**src/rtl/cache_mem_arbiter.sv**
```systemverilog
// Arbiter that shares a single line-granular physical-memory port between an
// instruction cache (read-only fills) and a data cache (fills and writebacks).
// One pmem transaction is outstanding at a time. Simultaneous misses are
// resolved round-robin on the last grantee. Every output comes straight from
// a flop, so reset clears all outputs immediately and no combinational path
// runs from the cache or pmem inputs to any output.
module cache_mem_arbiter #(
    parameter int ADDR_W = 16,
    parameter int LINE_W = 128,
    parameter int OFS_W  = 4
) (
    input  logic              clk,
    input  logic              rst_n,
    input  logic              icache_read,
    input  logic [ADDR_W-1:0] icache_address,
    output logic [LINE_W-1:0] icache_rdata,
    output logic              icache_resp,
    input  logic              dcache_read,
    input  logic              dcache_write,
    input  logic [ADDR_W-1:0] dcache_address,
    input  logic [LINE_W-1:0] dcache_wdata,
    output logic [LINE_W-1:0] dcache_rdata,
    output logic              dcache_resp,
    output logic              pmem_read,
    output logic              pmem_write,
    output logic [ADDR_W-1:0] pmem_address,
    output logic [LINE_W-1:0] pmem_wdata,
    input  logic [LINE_W-1:0] pmem_rdata,
    input  logic              pmem_resp
);

    // Clears the line-offset bits so pmem always sees line-aligned addresses.
    localparam logic [ADDR_W-1:0] ALIGN_MASK = {{(ADDR_W-OFS_W){1'b1}}, {OFS_W{1'b0}}};

    typedef enum logic [2:0] {
        S_IDLE    = 3'd0,
        S_SERVE_I = 3'd1,
        S_SERVE_D = 3'd2,
        S_RESP_I  = 3'd3,
        S_RESP_D  = 3'd4
    } state_t;

    state_t              r_state,      w_state_nx;
    logic                r_last_gnt,   w_last_gnt_nx;  // 0: I-cache, 1: D-cache
    logic                r_pmem_read,  w_pmem_read_nx;
    logic                r_pmem_write, w_pmem_write_nx;
    logic [ADDR_W-1:0]   r_pmem_addr,  w_pmem_addr_nx;
    logic [LINE_W-1:0]   r_pmem_wdata, w_pmem_wdata_nx;
    logic [LINE_W-1:0]   r_line,       w_line_nx;
    logic                r_iresp,      w_iresp_nx;
    logic                r_dresp,      w_dresp_nx;
    logic [LINE_W-1:0]   r_irdata,     w_irdata_nx;
    logic [LINE_W-1:0]   r_drdata,     w_drdata_nx;

    logic w_req_i;
    logic w_req_d;
    logic w_gnt_i;
    logic w_gnt_d;

    // Round-robin choice: a tie goes to whichever cache was not granted last.
    assign w_req_i = icache_read;
    assign w_req_d = dcache_read | dcache_write;
    assign w_gnt_d = w_req_d & (~w_req_i | ~r_last_gnt);
    assign w_gnt_i = w_req_i & ~w_gnt_d;

    // Next-state, grant latching and next output values.
    always_comb begin
        w_state_nx      = r_state;
        w_last_gnt_nx   = r_last_gnt;
        w_pmem_read_nx  = r_pmem_read;
        w_pmem_write_nx = r_pmem_write;
        w_pmem_addr_nx  = r_pmem_addr;
        w_pmem_wdata_nx = r_pmem_wdata;
        w_line_nx       = r_line;
        w_iresp_nx      = 1'b0;
        w_dresp_nx      = 1'b0;
        w_irdata_nx     = {LINE_W{1'b0}};
        w_drdata_nx     = {LINE_W{1'b0}};
        case (r_state)
            S_IDLE: begin
                w_pmem_read_nx  = 1'b0;
                w_pmem_write_nx = 1'b0;
                w_pmem_addr_nx  = {ADDR_W{1'b0}};
                w_pmem_wdata_nx = {LINE_W{1'b0}};
                if (w_gnt_d) begin
                    // Read and write together is treated as a writeback only.
                    w_state_nx      = S_SERVE_D;
                    w_last_gnt_nx   = 1'b1;
                    w_pmem_read_nx  = ~dcache_write;
                    w_pmem_write_nx = dcache_write;
                    w_pmem_addr_nx  = dcache_address & ALIGN_MASK;
                    w_pmem_wdata_nx = dcache_write ? dcache_wdata : {LINE_W{1'b0}};
                end else if (w_gnt_i) begin
                    w_state_nx      = S_SERVE_I;
                    w_last_gnt_nx   = 1'b0;
                    w_pmem_read_nx  = 1'b1;
                    w_pmem_addr_nx  = icache_address & ALIGN_MASK;
                end else begin
                    w_state_nx      = S_IDLE;
                end
            end
            S_SERVE_I, S_SERVE_D: begin
                // Latched command is held untouched until pmem completes.
                if (pmem_resp) begin
                    w_state_nx      = (r_state == S_SERVE_I) ? S_RESP_I : S_RESP_D;
                    w_pmem_read_nx  = 1'b0;
                    w_pmem_write_nx = 1'b0;
                    w_pmem_addr_nx  = {ADDR_W{1'b0}};
                    w_pmem_wdata_nx = {LINE_W{1'b0}};
                    if (r_pmem_read) begin
                        w_line_nx = pmem_rdata;
                    end else begin
                        w_line_nx = r_line;
                    end
                    if (r_state == S_SERVE_I) begin
                        w_iresp_nx  = 1'b1;
                        w_irdata_nx = w_line_nx;
                    end else begin
                        w_dresp_nx  = 1'b1;
                        w_drdata_nx = w_line_nx;
                    end
                end else begin
                    w_state_nx = r_state;
                end
            end
            S_RESP_I, S_RESP_D: begin
                w_state_nx      = S_IDLE;
                w_pmem_read_nx  = 1'b0;
                w_pmem_write_nx = 1'b0;
            end
            default: begin
                w_state_nx      = S_IDLE;
                w_pmem_read_nx  = 1'b0;
                w_pmem_write_nx = 1'b0;
                w_pmem_addr_nx  = {ADDR_W{1'b0}};
                w_pmem_wdata_nx = {LINE_W{1'b0}};
            end
        endcase
    end

    // State register and round-robin history; reset lets the I-cache win the first tie.
    always_ff @(posedge clk or negedge rst_n) begin
        if (!rst_n) begin
            r_state    <= S_IDLE;
            r_last_gnt <= 1'b1;
        end else begin
            r_state    <= w_state_nx;
            r_last_gnt <= w_last_gnt_nx;
        end
    end

    // Registered pmem command, line register and cache response outputs.
    always_ff @(posedge clk or negedge rst_n) begin
        if (!rst_n) begin
            r_pmem_read  <= 1'b0;
            r_pmem_write <= 1'b0;
            r_pmem_addr  <= {ADDR_W{1'b0}};
            r_pmem_wdata <= {LINE_W{1'b0}};
            r_line       <= {LINE_W{1'b0}};
            r_iresp      <= 1'b0;
            r_dresp      <= 1'b0;
            r_irdata     <= {LINE_W{1'b0}};
            r_drdata     <= {LINE_W{1'b0}};
        end else begin
            r_pmem_read  <= w_pmem_read_nx;
            r_pmem_write <= w_pmem_write_nx;
            r_pmem_addr  <= w_pmem_addr_nx;
            r_pmem_wdata <= w_pmem_wdata_nx;
            r_line       <= w_line_nx;
            r_iresp      <= w_iresp_nx;
            r_dresp      <= w_dresp_nx;
            r_irdata     <= w_irdata_nx;
            r_drdata     <= w_drdata_nx;
        end
    end

    assign pmem_read    = r_pmem_read;
    assign pmem_write   = r_pmem_write;
    assign pmem_address = r_pmem_addr;
    assign pmem_wdata   = r_pmem_wdata;
    assign icache_resp  = r_iresp;
    assign icache_rdata = r_irdata;
    assign dcache_resp  = r_dresp;
    assign dcache_rdata = r_drdata;

endmodule

```
**config.mk**
```make
export PLATFORM = asap7
export DESIGN_NAME = cache_mem_arbiter
export DESIGN_NICKNAME = d
export VERILOG_FILES = /design/src/rtl/cache_mem_arbiter.sv
export SDC_FILE = /design/constraint.sdc
export NUM_CORES = 1
export LEC_CHECK = 0
export ABC_AREA = 1
export BUFFER_PORTS_ARGS = -buffer_cell BUFx4_ASAP7_75t_R
export CAP_MARGIN = 20
export CORE_ASPECT_RATIO = 1.5
export CORE_UTILIZATION = 55
export CORNER = TC
export DETAILED_ROUTE_END_ITERATION = 7
export GPL_ROUTABILITY_DRIVEN = 0
export GPL_TIMING_DRIVEN = 0
export PLACE_DENSITY = 0.86
export SLEW_MARGIN = 20
export SYNTH_ARGS = -nofsm -noshare
export SYNTH_HDL_FRONTEND = slang
export SYNTH_SLANG_ARGS = --single-unit
export TNS_END_PERCENT = 100
```
**constraint.sdc**
```tcl
# times in ps, capacitances in fF
create_clock -name clk -period 350 [get_ports clk]
set_clock_uncertainty 10 [all_clocks]
set_input_delay 35 -clock clk [delete_from_list [all_inputs] [get_ports clk]]
set_output_delay 35 -clock clk [all_outputs]
set_load 10 [all_outputs]
```
### Yosys cells after proc, flatten, opt, wreduce, memory -nomap -nowiden

Index checks and enable logic that the tools add are counted.

| operators by class | value |
|---|---|
| $add $sub $neg | 0 |
| multipliers | 0 |
| div/mod/pow operators | 0 |
| order comparisons | 0 |
| equality and inequality tests | 5 |
| shift-type cells | 0 |
| multiplexer cells | 34 |
| bitwise logic cells | 9 |
| reduce and logical (&&, ||, !) cells | 7 |

Operators with widths:

| operator | number |
|---|---|
| $mux 128 | 10 |
| $pmux 128 s3 | 1 |
| $mux 16 | 3 |
| $pmux 16 s3 | 1 |
| $mux 1 | 13 |
| $eq 3x2->1 const B | 2 |
| $mux 3 | 2 |
| $pmux 3 s2 | 1 |
| $reduce_and 2->1 | 3 |
| $not 1->1 | 5 |
| $pmux 1 s2 | 2 |
| $reduce_or 2->1 | 2 |
| $eq 3x1->1 const B | 1 |
| $eq 3x3->1 const B | 1 |
| $logic_not 3->1 | 1 |
| $and 1x1->1 | 2 |
| $mux 2 | 1 |
| $ne 2x2->1 const B | 1 |
| $or 1x1->1 | 2 |
| $reduce_bool 2->1 | 1 |

| storage, ports and cells | value |
|---|---|
| bits in registers | 536 |
| bits in latches | 0 |
| RAM bits | 0 |
| bits in read-only memories | 0 |
| input bits | 294 |
| output and inout bits | 404 |
| logic and storage cells | 66 |
| memories | 0 |

### Longest topological paths before layout

Gate-level depths: netlist of run 1.

| logic depth | value |
|---|---|
| depth after elaboration | 8 |
| depth in mapped cells | 8 |
| mapped depth without buffers | 6 |

### Worst setup path before layout of run 1

OpenSTA, ideal clock, no wires.

| path | value |
|---|---|
| path type | register to register |
| start | reg r_state[0] |
| end | reg r_line[119] |
| library setup time | 26.2 ps |
| arrival | 241.8 ps |
| required time | 313.8 ps |
| setup slack | 72.0 ps |
| stages on the path, launching flop included | 7 |
| path buffers | 2 |
| period minus slack after synthesis | 278.0 ps |
| cells stage by stage | DFFASRHQNx1 -> OAI21x1 -> NOR2x1 -> BUFx2 -> BUFx2 -> AO21x1 -> OAI21x1 |

| between the ends | value |
|---|---|
| word-level cells in the longest chain between the ends | 3 |
| elaborated cells on any way between the ends | 4 |
| classes of those cells | 2 x eq/ne; 2 x reduce/logical |

RTL lines:

| what | line | RTL |
|---|---|---|
| start: declaration | 43 | `state_t r_state, w_state_nx;` |
| start signal: assignment | 147 | `r_state <= w_state_nx;` |
| $eq 3x1->1 / $eq 3x2->1 (equally long branches) | 79 | `case (r_state)` |
| $reduce_or 2->1 (*) | 79 |  |
| $reduce_and 2->1 (no line) (*) | n/a |  |
| end signal: assignment | 159 | `r_line <= {LINE_W{1'b0}};` |
| end signal: assignment | 169 | `r_line <= w_line_nx;` |
| end: declaration | 49 | `logic [LINE_W-1:0] r_line, w_line_nx;` |

Every way passes the cells marked *; elsewhere a longest branch is shown, timed or not.
A chain may end at the register's enable or synchronous reset.

### Worst setup path after layout of run 1

| path | value |
|---|---|
| start | reg r_pmem_read (netlist: pmem_read) |
| end | out pmem_read |

RTL lines:

| what | line | RTL |
|---|---|---|
| start: declaration | 45 | `logic r_pmem_read, w_pmem_read_nx;` |
| start signal: assignment | 165 | `r_pmem_read <= w_pmem_read_nx;` |
| end: declaration | 24 | `output logic pmem_read,` |

No word-level cell between the ends.

==> impl_metrics.tcl, run 1 <==
set metrics [dict create \
    min_period_ps 337 \
    final_area_sq_um 525 \
    crit_family "buffers and inverters" \
    synth_top_cell_by_area "DFFASRHQNx1" \
    cp_common_cell "BUFx2" \
    drc 0 \
    initial_utilization 0.554 \
    vias_per_cell 6.76 \
    status "finished clean" \
    pre_cts_slack_ps 25.8 \
    setup_slack_ps 12.6 \
    fin_nets 4737 \
    wl_mm 12.3 \
    p_clk_frac 0.144 \
    drive_gt1_frac 0.388 \
    htree_levels 1 \
    cts_tree "done" \
    setup_tns_ps 0 \
    power_density_mw_per_mm2 16200 \
    slew-limit-headroom 0.113 \
    cp.required_ps 305 \
    track_usage 0.189 \
    placed_cell_area_sq_um 453 \
    yosys.area_share.simple 0.120 \
    synthTopCellsByArea "DFFASRHQNx1 58%, OAI21x1 13%, NOR2x1 10%" \
    cts_made_buffers 26 \
    cap_violations 0 \
    cp_slowest_cell "DFFASRHQNx1" \
    core_sq_um 633 \
    synth_xor_area_frac 0 \
    grt_pass1_wl_mm 17.4 \
    grtUsagem3 0.411 \
    p_comb_frac 0.581 \
    yosysWarningCount 1 \
    switching_share 0.492 \
    dieWidth_um 22.6 \
    vias 31700 \
    cts_max_path_buffers 3 \
    cp_num_buf_inv 4 \
    clkSinkCount 532 \
    cp-start-kind "register" \
    synth_top_area_frac 0.575 \
    synthCells 2359 \
    vdd_ir_drop_max_v 0.00816 \
    hp-class "primary input to register" \
    slew_violations 0 \
    root_buffer "BUFx8" \
    drt_iter0_drc 715 \
    leakagePower_nw 407 \
    ys_seq_area_frac 0.575 \
    dp_hpwl_mm 7.02 \
    syn-cell-area_sq_um 351 \
    grt_pass1_vias 29300 \
    wl_per_cell_um 2.62 \
    crit_chain "BUFx2 -> BUFx2 -> INVx1 -> BUFx4" \
    die_h_um 32.9 \
    crit_path_end_kind "output port" \
    async_reset_ff_frac 1.00 \
    p_sw_mw 4.19 \
    synth_comb_area_leader "compound AO/OA/AOI/OAI gates" \
    fmax_ghz 2.96 \
    mostFrequentLayoutCell "BUFx2" \
    grt_util_m4 0.0786 \
    worstSetupPathType "register to output port" \
    synth_seq_cells 532 \
    synth_compound_gate_area_share 0.198 \
    final_cell_mix "946 x BUFx2, 683 x BUFx4, 561 x INVx1" \
    dr.pass1.iters 6 \
    arrival_ps 292 \
    rrSetupSlack_ps 14 \
    syn_area_per_cell_sq_um 0.149 \
    num_rows 114 \
    area_delta_synth_final_pct 49.6 \
    port_buffers 684 \
    rsz0062_at_grt "no" \
    cp_max_fo 10 \
    die_area_sq_um 744 \
    ys.flop_type "DFFASRHQNx1" \
    tightest_slew_ps 284 \
    use_m2 0.355 \
    antenna_left 0 \
    pin_count 698 \
    cp_slowest_stage_delay_ps 58 \
    internal_power_mw 4.32 \
    clk_pin_slew_ps 25 \
    grt_overflow_total 0 \
    clock_latency_ps 101 \
    grt_busiest_layer "M3" \
    power_frac_seq 0.275 \
    power_mw 8.50 \
    diodes 0 \
    synthDistinctLibCells 24 \
    hold_viol 0 \
    hold_ws_ps 3.62 \
    post-cts-setup-buffers 0 \
    setup_viol 0 \
    grt_max_degree 107 \
    synth_fa_ha_area_frac 0 \
    period_share 0.964 \
]
## final timing paths
check,from,end,depth (start not counted)
hold reg to reg,r_line[83],r_line[83],2
setup / recovery,pmem_read,pmem_read,4
setup reg to reg,r_state[0],pmem_wdata[80],7
max in group asynchronous,rst_n,icache_rdata[112],9
hold / removal,pmem_rdata[11],r_line[11],6
min in group asynchronous,rst_n,dcache_rdata[70],6
## registers in the layout, summed over array words and instances (netlist names)
register	flops
dcache_rdata	128
dcache_resp	1
icache_rdata	128
icache_resp	1
pmem_address	12
pmem_read	1
pmem_wdata	128
pmem_write	1
r_last_gnt	1
r_line	128
r_state	3
## tightest hold or removal path, delay by kind of cell
family / cells / cell delay [ps]
buffers and inverters: 3 / 57
AND/OR/NAND/NOR: 1 / 8
AO/OA/AOI/OAI: 2 / 34
## timing repair
item / 4_1_cts / 5_1_grt
hold buffers: 773 / 58
endpoints found under the hold margin: 720 / 87
endpoints found under the setup margin: 0 / 35
## synthesized netlist by cell type, drive strengths merged (2+ instances only)
| cell | instances |
|---|---|
| AND3 | 2 |
| OAI21 | 399 |
| NOR2 | 400 |
| AO21 | 257 |
| INV | 561 |
| BUF | 153 |
| NAND2 | 22 |
| NAND3 | 2 |
| DFFASRHQN | 532 |
| NOR3 | 25 |
## cell type report
| type | instances | area (sq um) |
|---|---|---|
| Buffer | 153 | 13.0 |
| Clock buffer | 36 | 9.58 |
| Clock inverter | 10 | 0.860 |
| Fill cell | 2045 | 109 |
| Inverter | 561 | 24.5 |
| Multi-Input combinational cell | 1111 | 111 |
| Sequential cell | 532 | 202 |
| Tap cell | 228 | 6.65 |
| Tie cell | 536 | 23.4 |
| Timing Repair Buffer | 1522 | 133 |
## power groups by stage
stage               combinational (mW)  clock (mW)  sequential (mW)
finish                            4.94        1.22             2.34
global route                      5.06        1.26             2.36
CTS                               4.78        1.20             2.31
detailed placement                4.50           0             2.34
global placement                  4.45           0             2.34
floorplan                         3.49           0             2.31
## kinds of logic after synthesis
group,count (synthesis)
buf+inv,714
other cells,2
simple gates,453
compound gates,658
flops,532
## per-stage QoR
step / util / cells
2_1_floorplan: - / 2893
3_3_place_gp: 0.711 / 3805
3_5_place_dp: 0.715 / 3810
4_1_cts: 0.821 / 4629
5_1_grt: 0.828 / 4689
6_report: 0.828 / 4689
## per-layer routing
metal  vias up  routed length, um
M7           -                  9
M6           4                  2
M5          12                945
M4         645               2080
M3        3668               6310
M2       16700               2940
M1       10700                  -
No activity file was read; power rests on OpenSTA's default activity.
==> run 2: changes to the inputs <==
Settings changed: CORE_ASPECT_RATIO 1.5 to 0.5.
==> run 2 against run 1 <==
  * Combinational power barely moved
  * Register-to-register slack got worse by 3 ps
  * Fmax fell by 0.44%
  * Critical path type is now register to register
  * Largest power group unchanged
==> impl_metrics.tcl, run 2 (same netlist as run 1, synthesis figures left out) <==
set metrics [dict create \
    status "finished clean" \
    rsz0062_at_grt "no" \
    hp-class "primary input to register" \
    fin_nets 4734 \
    cp-start-kind "register" \
    clk_pin_slew_ps 22 \
    grt_max_degree 107 \
    cap_violations 0 \
    clkSinkCount 532 \
    slew-limit-headroom 0.253 \
    cts_max_path_buffers 3 \
    antenna_left 0 \
    worstHoldStart "dcache_wdata[99]" \
    dp_hpwl_mm 7.31 \
    power_density_mw_per_mm2 16300 \
    cp.required_ps 428 \
    period_share 0.968 \
    dp_cells 3745 \
    dr.pass1.iters 4 \
    min_period_ps 339 \
    rrSetupSlack_ps 11 \
    cp_max_fo 10 \
    arrival_ps 416 \
    rr_endpoint "pmem_wdata[75]" \
    area_delta_synth_final_pct 48.9 \
    fin_cells 4620 \
    reg2regPathDepth 8 \
    hold_viol 0 \
    htree_levels 1 \
    final_cell_mix "940 x BUFx2, 683 x BUFx4, 561 x INVx1" \
    pin_count 698 \
    cts_made_buffers 25 \
    initial_utilization 0.561 \
    wl_per_cell_um 2.60 \
    whs_path_depth 6 \
    dieWidth_um 37.7 \
    vias 31800 \
    worstSetupPathType "register to register" \
    slew_violations 0 \
    fillers 2139 \
    mostFrequentLayoutCell "BUFx2" \
    setup_tns_ps 0 \
    setup_viol 0 \
    root_buffer "BUFx8" \
    crit_path_end_kind "register" \
    port_buffers 684 \
    die_h_um 19.9 \
    drive_gt1_frac 0.387 \
    reg2reg_from "r_state[0]" \
    crit_start "r_state[0]" \
    core_sq_um 625 \
    diodes 0 \
    drc 0 \
    num_rows 65 \
    vias_per_cell 6.88 \
    clock_latency_ps 98 \
    grt_overflow_total 0 \
    vdd_ir_drop_max_v 0.00719 \
    grt_pass1_vias 29500 \
    grt_pass1_wl_mm 17.1 \
    drt_iter0_drc 703 \
    track_usage 0.186 \
    die_area_sq_um 749 \
    wl_mm 12.0 \
    fmax_ghz 2.95 \
    leakagePower_nw 406 \
    cts_tree "done" \
    min_to "pmem_wdata[99]" \
    tightest_slew_ps 239 \
]
[run 2: changes by cell type in the layout (fill, tap and decap cells not counted)]
| cell | change |
|---|---|
| BUFx10 | +1 |
| BUFx16f | -4 |
| BUFx2 | -6 |
| BUFx24 | +1 |
| BUFx3 | +3 |
| BUFx6f | +1 |
| BUFx8 | +1 |
| INVx3 | +3 |
| INVx4 | -3 |
| INVx5 | -1 |
[run 2: worst max-delay path by stage]
stage	endpoint	slack, ps	cells after the start
after floorplan	r_line[119]	72	6
after global placement	r_last_gnt	-380	1
after detailed placement	r_line[65]	36	6
after CTS	pmem_wdata[70]	15	7
after global routing	pmem_wdata[75]	6	8
final	pmem_wdata[75]	11	8
[run 2: area by class of cell]
| class | count | area, sq um | share of cell area |
|---|---|---|---|
| Buffer | 153 | 13.0 | 0.0249 |
| Sequential cell | 532 | 202 | 0.386 |
| Multi-Input combinational cell | 1111 | 111 | 0.213 |
| Clock inverter | 9 | 0.714 | 0.00137 |
| Tie cell | 536 | 23.4 | 0.0449 |
| Clock buffer | 35 | 9.24 | 0.0177 |
| Tap cell | 163 | 4.75 | 0.00911 |
| Inverter | 561 | 24.5 | 0.0470 |
| Timing Repair Buffer | 1520 | 133 | 0.255 |
[run 2: repair_timing]
action                                 CTS  global route
hold buffers                           760            66
endpoints found under the hold margin  674            90
setup endpoints to repair                0            44
setup buffers                            0             4
[run 2: worst max-delay path, stage by stage, from the launching register on]
cell	delay, ps
DFFASRHQNx1	76
BUFx3	31
NAND3x2	33
NOR2x2	40
NAND2x2	23
BUFx6f	27
BUFx6f	33
OAI21x1	16
BUFx2	23
[run 2: per-stage QoR]
stage	area, sq um	setup WS [ps]	power, mW	hold WS, ps	util
CTS	516	15.5	8.28	-24.3	0.825
floorplan	374	72.0	5.81	-1.67	-
detailed placement	451	36.0	6.86	39.6	0.721
global placement	449	-380	6.80	54.6	0.717
global route	522	5.93	8.65	0.212	0.834
finish	522	11.1	8.49	2.77	0.834
[run 2: report_power, final]
group          total [mW]  leakage [nW]  switching (mW)  internal, mW
registers            2.33          80.7           0.229          2.10
logic                4.97           310            3.32          1.64
clock network        1.19          15.1           0.628         0.564
total                8.49           406            4.18          4.31
[run 2: layer usage]
layer,up-vias,part of all wire,track usage,routed length (um)
M7,-,0.00017,0,2
M1,10700,-,-,-
M3,3307,0.53,0.426,6430
M5,22,0.11,0.112,1320
M4,972,0.12,0.0482,1430
M6,8,0.0037,0.00618,44
M2,16800,0.23,0.323,2800
